## src/rtl/voter4_ballot_pkg.sv

```systemverilog
// Shared definitions for the ballot collector: FSM encoding, voter count and a tally helper.
package voter_pkg;

  localparam int unsigned N_VOTERS = 4;

  typedef enum logic [1:0] {
    StIdle  = 2'd0,
    StOpen  = 2'd1,
    StTally = 2'd2,
    StShow  = 2'd3
  } state_e;

  function automatic logic [2:0] popcount(input logic [N_VOTERS-1:0] v);
    logic [2:0] n;
    n = '0;
    for (int i = 0; i < N_VOTERS; i++) begin
      n = n + {2'b00, v[i]};
    end
    return n;
  endfunction

endpackage

```

## src/rtl/voter4_ballot_if.sv

```systemverilog
// Session control, raw buttons and result signals of the ballot collector.
interface voter4_ballot_if;
  import voter_pkg::*;

  logic                start;
  logic                close;
  logic                a;
  logic                b;
  logic                c;
  logic                d;
  logic                ballot_open;
  logic [N_VOTERS-1:0] voted;
  logic [2:0]          yes_count;
  logic                result_valid;
  logic                led;

  modport master (
    output start, close, a, b, c, d,
    input  ballot_open, voted, yes_count, result_valid, led
  );

  modport slave (
    input  start, close, a, b, c, d,
    output ballot_open, voted, yes_count, result_valid, led
  );

endinterface

```

## src/rtl/voter4_ballot_btn_debounce.sv

```systemverilog
// Button conditioner: 2-FF synchronizer, stability debouncer and registered rising-edge pulse.
module btn_debounce #(
  parameter int unsigned DEBOUNCE_CYCLES = 4
) (
  input  logic clk,
  input  logic rst_n,
  input  logic raw,
  output logic rise
);

  localparam int unsigned CW = (DEBOUNCE_CYCLES > 1) ? $clog2(DEBOUNCE_CYCLES) : 1;

  logic          sync1_q, sync2_q;
  logic          level_q, level_d;
  logic          rise_q, rise_d;
  logic [CW-1:0] cnt_q, cnt_d;

  // Any sample that agrees with the accepted level restarts the stability count.
  always_comb begin
    level_d = level_q;
    cnt_d   = '0;
    if (sync2_q != level_q) begin
      if (cnt_q == CW'(DEBOUNCE_CYCLES - 1)) begin
        level_d = ~level_q;
      end else begin
        cnt_d = cnt_q + CW'(1);
      end
    end
    rise_d = level_d & ~level_q;
  end

  always_ff @(posedge clk) begin
    if (!rst_n) begin
      sync1_q <= 1'b0;
      sync2_q <= 1'b0;
      level_q <= 1'b0;
      cnt_q   <= '0;
      rise_q  <= 1'b0;
    end else begin
      sync1_q <= raw;
      sync2_q <= sync1_q;
      level_q <= level_d;
      cnt_q   <= cnt_d;
      rise_q  <= rise_d;
    end
  end

  assign rise = rise_q;

endmodule

```

## src/rtl/voter4_ballot.sv

```systemverilog
// Timed ballot session: conditions four voter buttons, accepts one yes per voter, drives the LED.
module voter4_ballot
  import voter_pkg::*;
#(
  parameter int unsigned DEBOUNCE_CYCLES = 4,
  parameter int unsigned VOTE_WINDOW     = 1000,
  parameter int unsigned PASS_THRESHOLD  = 3
) (
  input  logic            clk,
  input  logic            rst_n,
  voter4_ballot_if.slave  bus
);

  localparam int unsigned WW = (VOTE_WINDOW > 1) ? $clog2(VOTE_WINDOW) : 1;

  logic [N_VOTERS-1:0] raw, rise, new_votes;
  state_e              state_q, state_d;
  logic [N_VOTERS-1:0] voted_q, voted_d;
  logic [2:0]          yes_count_q, yes_count_d;
  logic                led_q, led_d;
  logic [WW-1:0]       win_q, win_d;

  assign raw = {bus.d, bus.c, bus.b, bus.a};

  for (genvar i = 0; i < N_VOTERS; i++) begin : g_btn
    btn_debounce #(
      .DEBOUNCE_CYCLES(DEBOUNCE_CYCLES)
    ) u_btn (
      .clk  (clk),
      .rst_n(rst_n),
      .raw  (raw[i]),
      .rise (rise[i])
    );
  end

  always_ff @(posedge clk) begin
    if (!rst_n) begin
      state_q     <= StIdle;
      voted_q     <= '0;
      yes_count_q <= '0;
      led_q       <= 1'b0;
      win_q       <= '0;
    end else begin
      state_q     <= state_d;
      voted_q     <= voted_d;
      yes_count_q <= yes_count_d;
      led_q       <= led_d;
      win_q       <= win_d;
    end
  end

  always_comb begin
    state_d = state_q;
    unique case (state_q)
      StIdle:  if (bus.start) state_d = StOpen;
      StOpen:  if (bus.close || (win_q == '0)) state_d = StTally;
      StTally: state_d = StShow;
      StShow:  if (bus.start) state_d = StOpen;
      default: state_d = StIdle;
    endcase
  end

  // Votes arriving in the closing cycle still count because OPEN is the current state.
  always_comb begin
    voted_d     = voted_q;
    yes_count_d = yes_count_q;
    led_d       = led_q;
    win_d       = win_q;
    new_votes   = '0;
    unique case (state_q)
      StIdle, StShow: begin
        if (bus.start) begin
          voted_d     = '0;
          yes_count_d = '0;
          led_d       = 1'b0;
          win_d       = WW'(VOTE_WINDOW - 1);
        end
      end
      StOpen: begin
        new_votes   = rise & ~voted_q;
        voted_d     = voted_q | new_votes;
        yes_count_d = yes_count_q + popcount(new_votes);
        if (win_q != '0) win_d = win_q - WW'(1);
      end
      StTally: led_d = ({29'd0, yes_count_q} >= PASS_THRESHOLD);
      default: ;
    endcase
  end

  always_comb begin
    bus.ballot_open  = (state_q == StOpen);
    bus.result_valid = (state_q == StTally);
    bus.voted        = voted_q;
    bus.yes_count    = yes_count_q;
    bus.led          = led_q;
  end

endmodule
```

## src/flat_wrapper.sv

```systemverilog
// flat-port wrapper written by rule: the top's interface ports become plain ports
module voter4_ballot_flat import voter_pkg::*;
#(
  parameter int unsigned DEBOUNCE_CYCLES = 4,
  parameter int unsigned VOTE_WINDOW     = 1000,
  parameter int unsigned PASS_THRESHOLD  = 3
)
  (clk, rst_n, bus_start, bus_close, bus_a, bus_b, bus_c, bus_d, bus_ballot_open, bus_voted, bus_yes_count, bus_result_valid, bus_led);
  voter4_ballot_if bus_i ();
  input  logic clk;
  input  logic rst_n;
  input wire logic [$bits(bus_i.start)-1:0] bus_start;
  input wire logic [$bits(bus_i.close)-1:0] bus_close;
  input wire logic [$bits(bus_i.a)-1:0] bus_a;
  input wire logic [$bits(bus_i.b)-1:0] bus_b;
  input wire logic [$bits(bus_i.c)-1:0] bus_c;
  input wire logic [$bits(bus_i.d)-1:0] bus_d;
  output wire logic [$bits(bus_i.ballot_open)-1:0] bus_ballot_open;
  output wire logic [$bits(bus_i.voted)-1:0] bus_voted;
  output wire logic [$bits(bus_i.yes_count)-1:0] bus_yes_count;
  output wire logic [$bits(bus_i.result_valid)-1:0] bus_result_valid;
  output wire logic [$bits(bus_i.led)-1:0] bus_led;
  assign bus_i.start = bus_start;
  assign bus_i.close = bus_close;
  assign bus_i.a = bus_a;
  assign bus_i.b = bus_b;
  assign bus_i.c = bus_c;
  assign bus_i.d = bus_d;
  assign bus_ballot_open = bus_i.ballot_open;
  assign bus_voted = bus_i.voted;
  assign bus_yes_count = bus_i.yes_count;
  assign bus_result_valid = bus_i.result_valid;
  assign bus_led = bus_i.led;
  voter4_ballot #(.DEBOUNCE_CYCLES(DEBOUNCE_CYCLES), .VOTE_WINDOW(VOTE_WINDOW), .PASS_THRESHOLD(PASS_THRESHOLD)) u_core (.clk(clk), .rst_n(rst_n), .bus(bus_i));
endmodule
```

## config.mk

```make
export PLATFORM = asap7
export DESIGN_NAME = voter4_ballot_flat
export DESIGN_NICKNAME = d
export VERILOG_FILES = /design/src/rtl/voter4_ballot_pkg.sv /design/src/rtl/voter4_ballot_if.sv /design/src/rtl/voter4_ballot_btn_debounce.sv /design/src/rtl/voter4_ballot.sv /design/src/flat_wrapper.sv
export SDC_FILE = /design/constraint.sdc
export NUM_CORES = 1
export LEC_CHECK = 0
export BUFFER_PORTS_ARGS = -buffer_cell BUFx4_ASAP7_75t_R
export CAP_MARGIN = 5
export CORE_ASPECT_RATIO = 2
export CORE_MARGIN = 3
export CORE_UTILIZATION = 40
export CORNER = TC
export DETAILED_ROUTE_END_ITERATION = 8
export GPL_TIMING_DRIVEN = 0
export PLACE_DENSITY_LB_ADDON = 0.08
export SETUP_SLACK_MARGIN = 20.0
export SLEW_MARGIN = 40
export SYNTH_ARGS = -nofsm -noshare
export SYNTH_HDL_FRONTEND = slang
export SYNTH_HIERARCHICAL = 1
export SYNTH_MINIMUM_KEEP_SIZE = 0
export SYNTH_SLANG_ARGS = --single-unit
```

## constraint.sdc

```tcl
# times in ps, capacitances in fF
create_clock -name clk -period 400 [get_ports clk]
set_input_delay 60 -clock clk [delete_from_list [all_inputs] [get_ports clk]]
set_output_delay 60 -clock clk [all_outputs]
set_load 5 [all_outputs]
```

==> results by stage, run 1 <==
CTS:
- In this run, CTS created clock tree buffers numbering 5.
- The clock sink total is 44.
- The count of hold-fix buffers inserted at cts is 0.
- The number of levels the H-tree was split into is 2.
- TritonCTS built the clock tree.
- The count of cells resized by post-cts repair is 0.
- The library cell used as clock root buffer is BUFx4.
- The insertion delay to the later sink of the worst-skew pair is 57 ps.
- Clock-pin slew was measured on the worst setup and hold paths at 25 ps.
- The longest clock path from root to sink contains 2 buffers.
- Buffers added to address setup during post-CTS repair amount to 0.

Worst hold path:
- The type of the most critical hold path is input port to flip-flop.

Detailed routing:
- After detailed routing, the number of vias per cell comes to 5.34.
- The remaining number of nets flagged by the antenna check after routing is 0.
- The number of iterations in the first detailed-routing pass is 4.
- For this block, the initial DRC count from the detailed router was 84.
- The final layout contains routed wiring with a total length of 510 um.
- The total DRC errors in the routed layout is 0.
- Dividing the detail-routed wire length by the instance count gives 1.57 um.
- The total vias in the final route is 1735.

Place:
- The standard cell area after detailed placement is 33.9 um2.
- In this run, placement finished with an instance count of 317.
- Summed over all nets, the half-perimeter wirelength after detailed placement is 394 um.
- The worst setup slack after placement is 97.7 ps.
- The global placer's final weighted congestion is 0.479.
- The number of buffers added on ports is 17.

Yosys:
- After Yosys synthesis, XOR and XNOR cells account for 5.27% of the synthesized area.
- The complex-gate fraction of the synthesized area is 16.8%.
- The mean area per synthesized cell is 0.140 um2.
- Synthesis produced a netlist whose cell count is 212.
- The number of nets in the synthesized netlist is 223.
- Summing the areas of all fa, ha and maj instances in the mapped netlist gives 2.51% of the synthesized area.
- Of the total synthesized cell area, the portion taken by AND, OR, NAND and NOR gates is 24.3%.
- The Yosys step of the flow raised 37 warnings.
- The synthesized netlist contains 36 unique library cells.
- The number of synthesized register bits is 44.
- The combinational family with the most area after synthesis is simple AND/OR/NAND/NOR gates.
- After synthesis the cells add up to 29.6 um2.
- Summing the sequential cell areas from Yosys gives 43.3% of the chip area.

Power:
- Across the VDD grid, the largest voltage drop is 1.57 mV.
- The power per cell area is 8270 mW/mm2.
- In this run the static leakage power is 29.9 nW.

Status:
- The flow ran to the end, and the final reports show no timing, DRC or antenna violations.

Timing:
- After layout, the worst path uses 86.9% of the clock period.
- Hold is met by 26.8 ps.
- The number of hold violations in the final report is 0.
- Setup total negative slack on the finished layout was measured at 0 ps.
- The least setup slack across all paths after layout is 52.4 ps.
- Setup repair after global routing left no endpoint under its margin.
- The number of pins with negative max-slew slack in the final report was 0.
- The fmax is 2880 MHz.
- Setup violations remaining at the end of the flow were counted as 0.
- The actual transition at the worst max-transition pin is 83.4 ps.
- Headroom to the max-slew limit came out at 73.9%.
- Subtracting the final worst setup slack from the clock period gives 348 ps.
- Across the routed clock network, the largest skew measured is 3.01 ps.

Final layout:
- The layout overhead on the synthesized area is 18.0%.
- The finished layout holds 325 standard cells, fillers aside.
- After routing the design area is 35.0 um2.
- After the last flow step, the layout net total stands at 247.
- In the layout the commonest cells are DFFHQNx1, INVx1, BUFx4, AND3x1, OA21x2.
- The number of antenna diodes in the final layout is 0.
- The commonest non-fill, non-tap cell in the layout is DFFHQNx1.
- The fraction of layout instances using a drive strength above 1 is 34.2%.

Setup path:
- The startpoint type of the worst setup path is a flip-flop.
- STA puts the critical path data arrival time at 288 ps.
- The highest fanout seen on the critical path is 10.
- At the worst endpoint, the required time is 340 ps.
- The type of destination of the critical path is an output port.
- The worst setup path is of the flip-flop to output port kind.

Floorplan:
- The floorplan has 44 rows.
- 18 I/O pins were placed.
- The die is 18.2 um tall.
- The placeable core region is 71.9 um2.
- The full die area is 220 um2.
- The initial core utilization is 41.2%.
- Measured along the x axis, the die boundary spans 12.1 um.

Global route:
- The first-pass GRT wire length is 835 um.
- Entering global routing, the biggest net connects 22 pins.
- The number of global-route vias before repair came to 1753.
- The total grt overflow is 0.
- Global routing used 2.98% of the available tracks.

Flow run:
- Max-cap violations in this run came to 0.
-- state kept, by name, summed over array words and instances, names as in the netlist --
| register | flops |
|---|---|
| u_core/g_btn.u_btn/cnt_q | 8 |
| u_core/g_btn.u_btn/sync1_q | 4 |
| u_core/state_q | 2 |
| u_core/win_q | 10 |
| u_core/g_btn.u_btn/sync2_q | 4 |
| u_core/bus.led | 1 |
| u_core/bus.voted | 4 |
| u_core/bus.yes_count | 3 |
| u_core/g_btn.u_btn/level_q | 4 |
| u_core/g_btn.u_btn/rise | 4 |
-- cell families after synthesis --
group | Yosys count
AO/OA/AOI/OAI | 42
buffers and inverters | 41
adder cells (fa/ha/maj) | 4
AND/OR/NAND/NOR | 72
flip-flops | 44
XOR/XNOR | 9
-- stage by stage --
step                      total power [mW]  utilization, %
after floorplan                      0.195               -
after global placement               0.205            47.2
after detailed placement             0.205            47.2
after CTS                            0.293            48.7
after global routing                 0.299            48.7
final                                0.289            48.7
-- report_power, final --
| part | internal (mW) | switching [mW] | leakage, nW | total [mW] |
|---|---|---|---|---|
| combinational | 0.0239 | 0.0297 | 18.8 | 0.0536 |
| sequential | 0.138 | 0.00728 | 9.78 | 0.146 |
| clock | 0.0481 | 0.0418 | 1.35 | 0.0899 |
| total | 0.210 | 0.0788 | 29.9 | 0.289 |
-- cell usage after synthesis --
library cell	number	share of area, %
DFFHQNx1	44	43
INVx1	31	4.6
AND3x1	14	4.1
OA21x2	12	4.1
NOR2x1	11	3.2
AO21x1	10	3.0
NAND2x1	10	3.0
AND2x2	9	2.7
AND3x2	9	3.1
XOR2x1	8	4.7
AOI211x1	7	4.1
AND4x2	6	2.4
AOI21x1	4	1.6
BUFx2	3	0.74
BUFx6f	3	1.5
FAx1	3	2.1
OA211x2	3	1.2
AND4x1	2	0.69
AND5x1	2	0.79
BUFx3	2	0.59
INVx2	2	0.39
NAND2x2	2	0.98
OR3x1	2	0.59
AND5x2	1	0.98
AO21x2	1	0.34
AO221x1	1	0.49
AO22x1	1	0.44
AOI221x1	1	0.69
MAJx2	1	0.44
NAND3x1	1	0.54
NOR3x1	1	0.54
OAI21x1	1	0.39
OAI22x1	1	0.49
OR4x1	1	0.34
OR4x2	1	0.39
XNOR2x2	1	0.54
-- path summary, 6_finish.rpt --
| kind | startpoint | endpoint | slack [ps] | cells past startpoint |
|---|---|---|---|---|
| min | bus_b | u_core/g_btn[1].u_btn/sync1_q | 27 | 2 |
| min reg2reg | u_core/g_btn[3].u_btn/sync1_q | u_core/g_btn[3].u_btn/sync2_q | 49 | 1 |
| max | u_core/state_q[0] | bus_ballot_open | 52 | 6 |
| max reg2reg | u_core/g_btn[2].u_btn/rise | u_core/bus.yes_count[1] | 100 | 8 |
-- layout make-up --
cell class | count | area [um2]
clock buffers | 8 | 1.04
flip-flops and latches | 44 | 12.8
repair buffers | 17 | 1.74
plain buffers | 8 | 0.831
fillers | 379 | 36.9
inverters | 33 | 1.47
multi-input cells | 127 | 14.5
well taps | 88 | 2.57
-- critical path, cell delays in order (launching register included) --
cell      delay [ps]
DFFHQNx1          53
BUFx2             30
INVx2             27
NAND2x2           31
INVx2             19
BUFx3             31
BUFx4             35
-- per-layer routing --
layer	wire [um]	vias to the layer above	global-route usage, %
M1	-	736	-
M2	179	936	5.03
M3	279	49	6.71
M4	33	14	1.40
M5	17	0	1.29
M6	0	0	0
M7	0	-	0
(Power assumes the default switching activity.)
==> run 2, diff against run 1 <==
Settings changed: CORE_UTILIZATION 40 to 45, PLACE_DENSITY_LB_ADDON 0.08 to default, SETUP_SLACK_MARGIN 20.0 to 10.0.
==> results by stage, run 2 (synthesis gave the netlist of run 1 again) <==
Status:
- The run finished with clean final reports.

Global route:
- The total grt overflow is 0.
- The overall track demand over capacity in global routing is 3.26%.
- The largest net degree at the start of global routing is 22.
- The number of global-route vias before repair is 1889.
- The first-pass GRT wire length is 866 um.

Final layout:
- In the layout the commonest cells are DFFHQNx1, INVx1, BUFx4, AND3x1, OA21x2.
- Of the cells placed in the final design, the portion with a size suffix greater than 1 is 34.2%.
- The register bank with the most flops is u_core/win_q.
- The number of antenna diodes in the final layout is 0.
- The register with the most flip-flops in the layout has 10 of them.
- The largest registers in the layout are u_core/win_q x10, u_core/g_btn.u_btn/cnt_q x8.
- The layout overhead on the synthesized area is 18.9%.
- The final layout contains 247 nets.
- The commonest non-fill, non-tap cell in the layout is DFFHQNx1.

Power:
- The share of total power in sequential cells is 47.5%.
- The leakage power is 30.3 nW.
- In this run the power spent charging and discharging nets is 0.0845 mW.
- The power per cell area is 8700 mW/mm2.
- The worst IR drop on VDD is 5.94 mV.
- The total power of the final layout is 0.306 mW.
- The internal cell power is 0.222 mW.
- Net switching is 27.6% of the power.
- The clock power share is 35.0%.
- The combinational cell fraction of total power is 17.5%.

Timing:
- The tightest hold path in the finished design has a slack of 24.3 ps.
- The number of hold violations in the final report is 0.
- The worst-case headroom to the max-slew limit is 75.0%.
- Setup repair after global routing left no endpoint under its margin.
- In the final timing run, aggregate negative setup slack is 0 ps.
- Static timing analysis puts the maximum clock frequency at 2860 MHz.
- Of the available clock period, the critical path in the final layout requires 87.3%.
- The worst clock skew is 4.09 ps.
- Setup violations remaining at the end of the flow were counted as 0.
- The number of pins with negative max-slew slack in the final report is 0.
- At the pin with the least slew margin, the transition time is 79.9 ps.
- The minimum period implied by the final worst setup slack is 349 ps.

Setup path:
- Data arrives at the worst endpoint at 289 ps.
- STA classifies the critical path endpoint as an output port.
- The data required time at the worst endpoint is 340 ps.
- The critical path start-end classification is flip-flop to output port.
- STA classifies the critical path startpoint as a flip-flop.
- In this run the worst path has a maximum fanout of 10.

Detailed routing:
- The remaining number of nets flagged by the antenna check after routing is 0.
- The total routed wirelength is 519 um.
- In the routed design, unresolved DRC markers number 0.
- Before antenna repair, the detailed router went through 2 iterations.
- The total vias in the final route is 1780.
- The routed via count divided by cell count is 5.58.
- The first-iteration detailed-routing DRC count is 34.
- Dividing the detail-routed wire length by the instance count gives 1.63 um.

CTS:
- The later pin in the worst-skew pair is clocked with a latency of 59 ps.
- Clock-pin slew was measured on the worst setup and hold paths at 28 ps.
- For this design, the CTS-stage hold fixing added 0 buffers.
- The tree built by TritonCTS fans out to 44 sinks.
- The number of levels the H-tree was split into is 2.
- Counting along the longest clock path gives a buffer depth of 2.
- The library cell used as clock root buffer is BUFx4.
- Post-CTS repair changed the size of 0 cells.
- The total clock buffers created by CTS is 5.
- The post-CTS repair timing setup buffer count is 0.
- The CTS tree is done.

Floorplan:
- The initial utilization of the core area, before any placement, comes to 47.2%.
- The I/O pin total is 18.
- The vertical die dimension is 17.5 um.
- The initialized floorplan defines 41 standard-cell rows.
- The placeable core region is 62.8 um2.
- The die covers 205 um2.
- In this run the horizontal extent of the chip is 11.7 um.

Worst hold path:
- The type of the most critical hold path is input port to flip-flop.

Flow run:
- The number of max-cap violations is 0.

Place:
- The global placer's final weighted congestion is 0.492.
- The detailed-placement wirelength estimate is 413 um.
- Input and output buffers added on the ports amount to 17.
[run 2: power groups by stage]
stage                     combinational [mW]  clock [mW]  sequential [mW]
after global placement                0.0530           0            0.151
final                                 0.0537       0.107            0.146
after floorplan                       0.0449           0            0.150
after CTS                             0.0539       0.108            0.146
after detailed placement              0.0536           0            0.151
after global routing                  0.0562       0.112            0.146
[run 2: worst paths after layout]
kind | start | end | slack, ps | cells past startpoint
max reg2reg | u_core/g_btn[2].u_btn/rise | u_core/bus.yes_count[1] | 102 | 8
min | bus_c | u_core/g_btn[2].u_btn/sync1_q | 24 | 2
min reg2reg | u_core/g_btn[3].u_btn/sync1_q | u_core/g_btn[3].u_btn/sync2_q | 49 | 1
max | u_core/state_q[0] | bus_ballot_open | 51 | 6
[run 2: per-stage QoR]
stage | instances | area, um2 | util, % | setup WS (ps)
6_report | 319 | 35.2 | 56.1 | 50.7
5_1_grt | 319 | 35.2 | 56.1 | 37.6
4_1_cts | 319 | 35.2 | 56.1 | 50.5
3_5_place_dp | 311 | 33.8 | 53.8 | 100
3_3_place_gp | 311 | 33.8 | 53.8 | 97.8
2_1_floorplan | 212 | 29.6 | - | 113
[run 2: routing by layer]
layer / global-route usage (%) / wire, um / up-vias
M3: 7.61 / 294 / 54
M1: - / - / 737
M5: 1.15 / 13 / 0
M6: 0 / 0 / 0
M4: 1.54 / 38 / 14
M7: 0 / 0 / -
M2: 5.34 / 172 / 975
[run 2: critical path, cell delays in order, from the launching register on]
cell and delay, ps:
DFFHQNx1 53, BUFx2 31, INVx2 26, NAND2x2 30, INVx2 20, BUFx3 30
BUFx4 36
[run 2: final cells by class]
type                            count  area, um2
Buffer                              8      0.831
Clock buffer                        7       1.15
Clock inverter                      1      0.321
Fill cell                         340       27.5
Inverter                           33       1.47
Multi-Input combinational cell    127       14.5
Sequential cell                    44       12.8
Tap cell                           82       2.39
Timing Repair Buffer               17       1.74
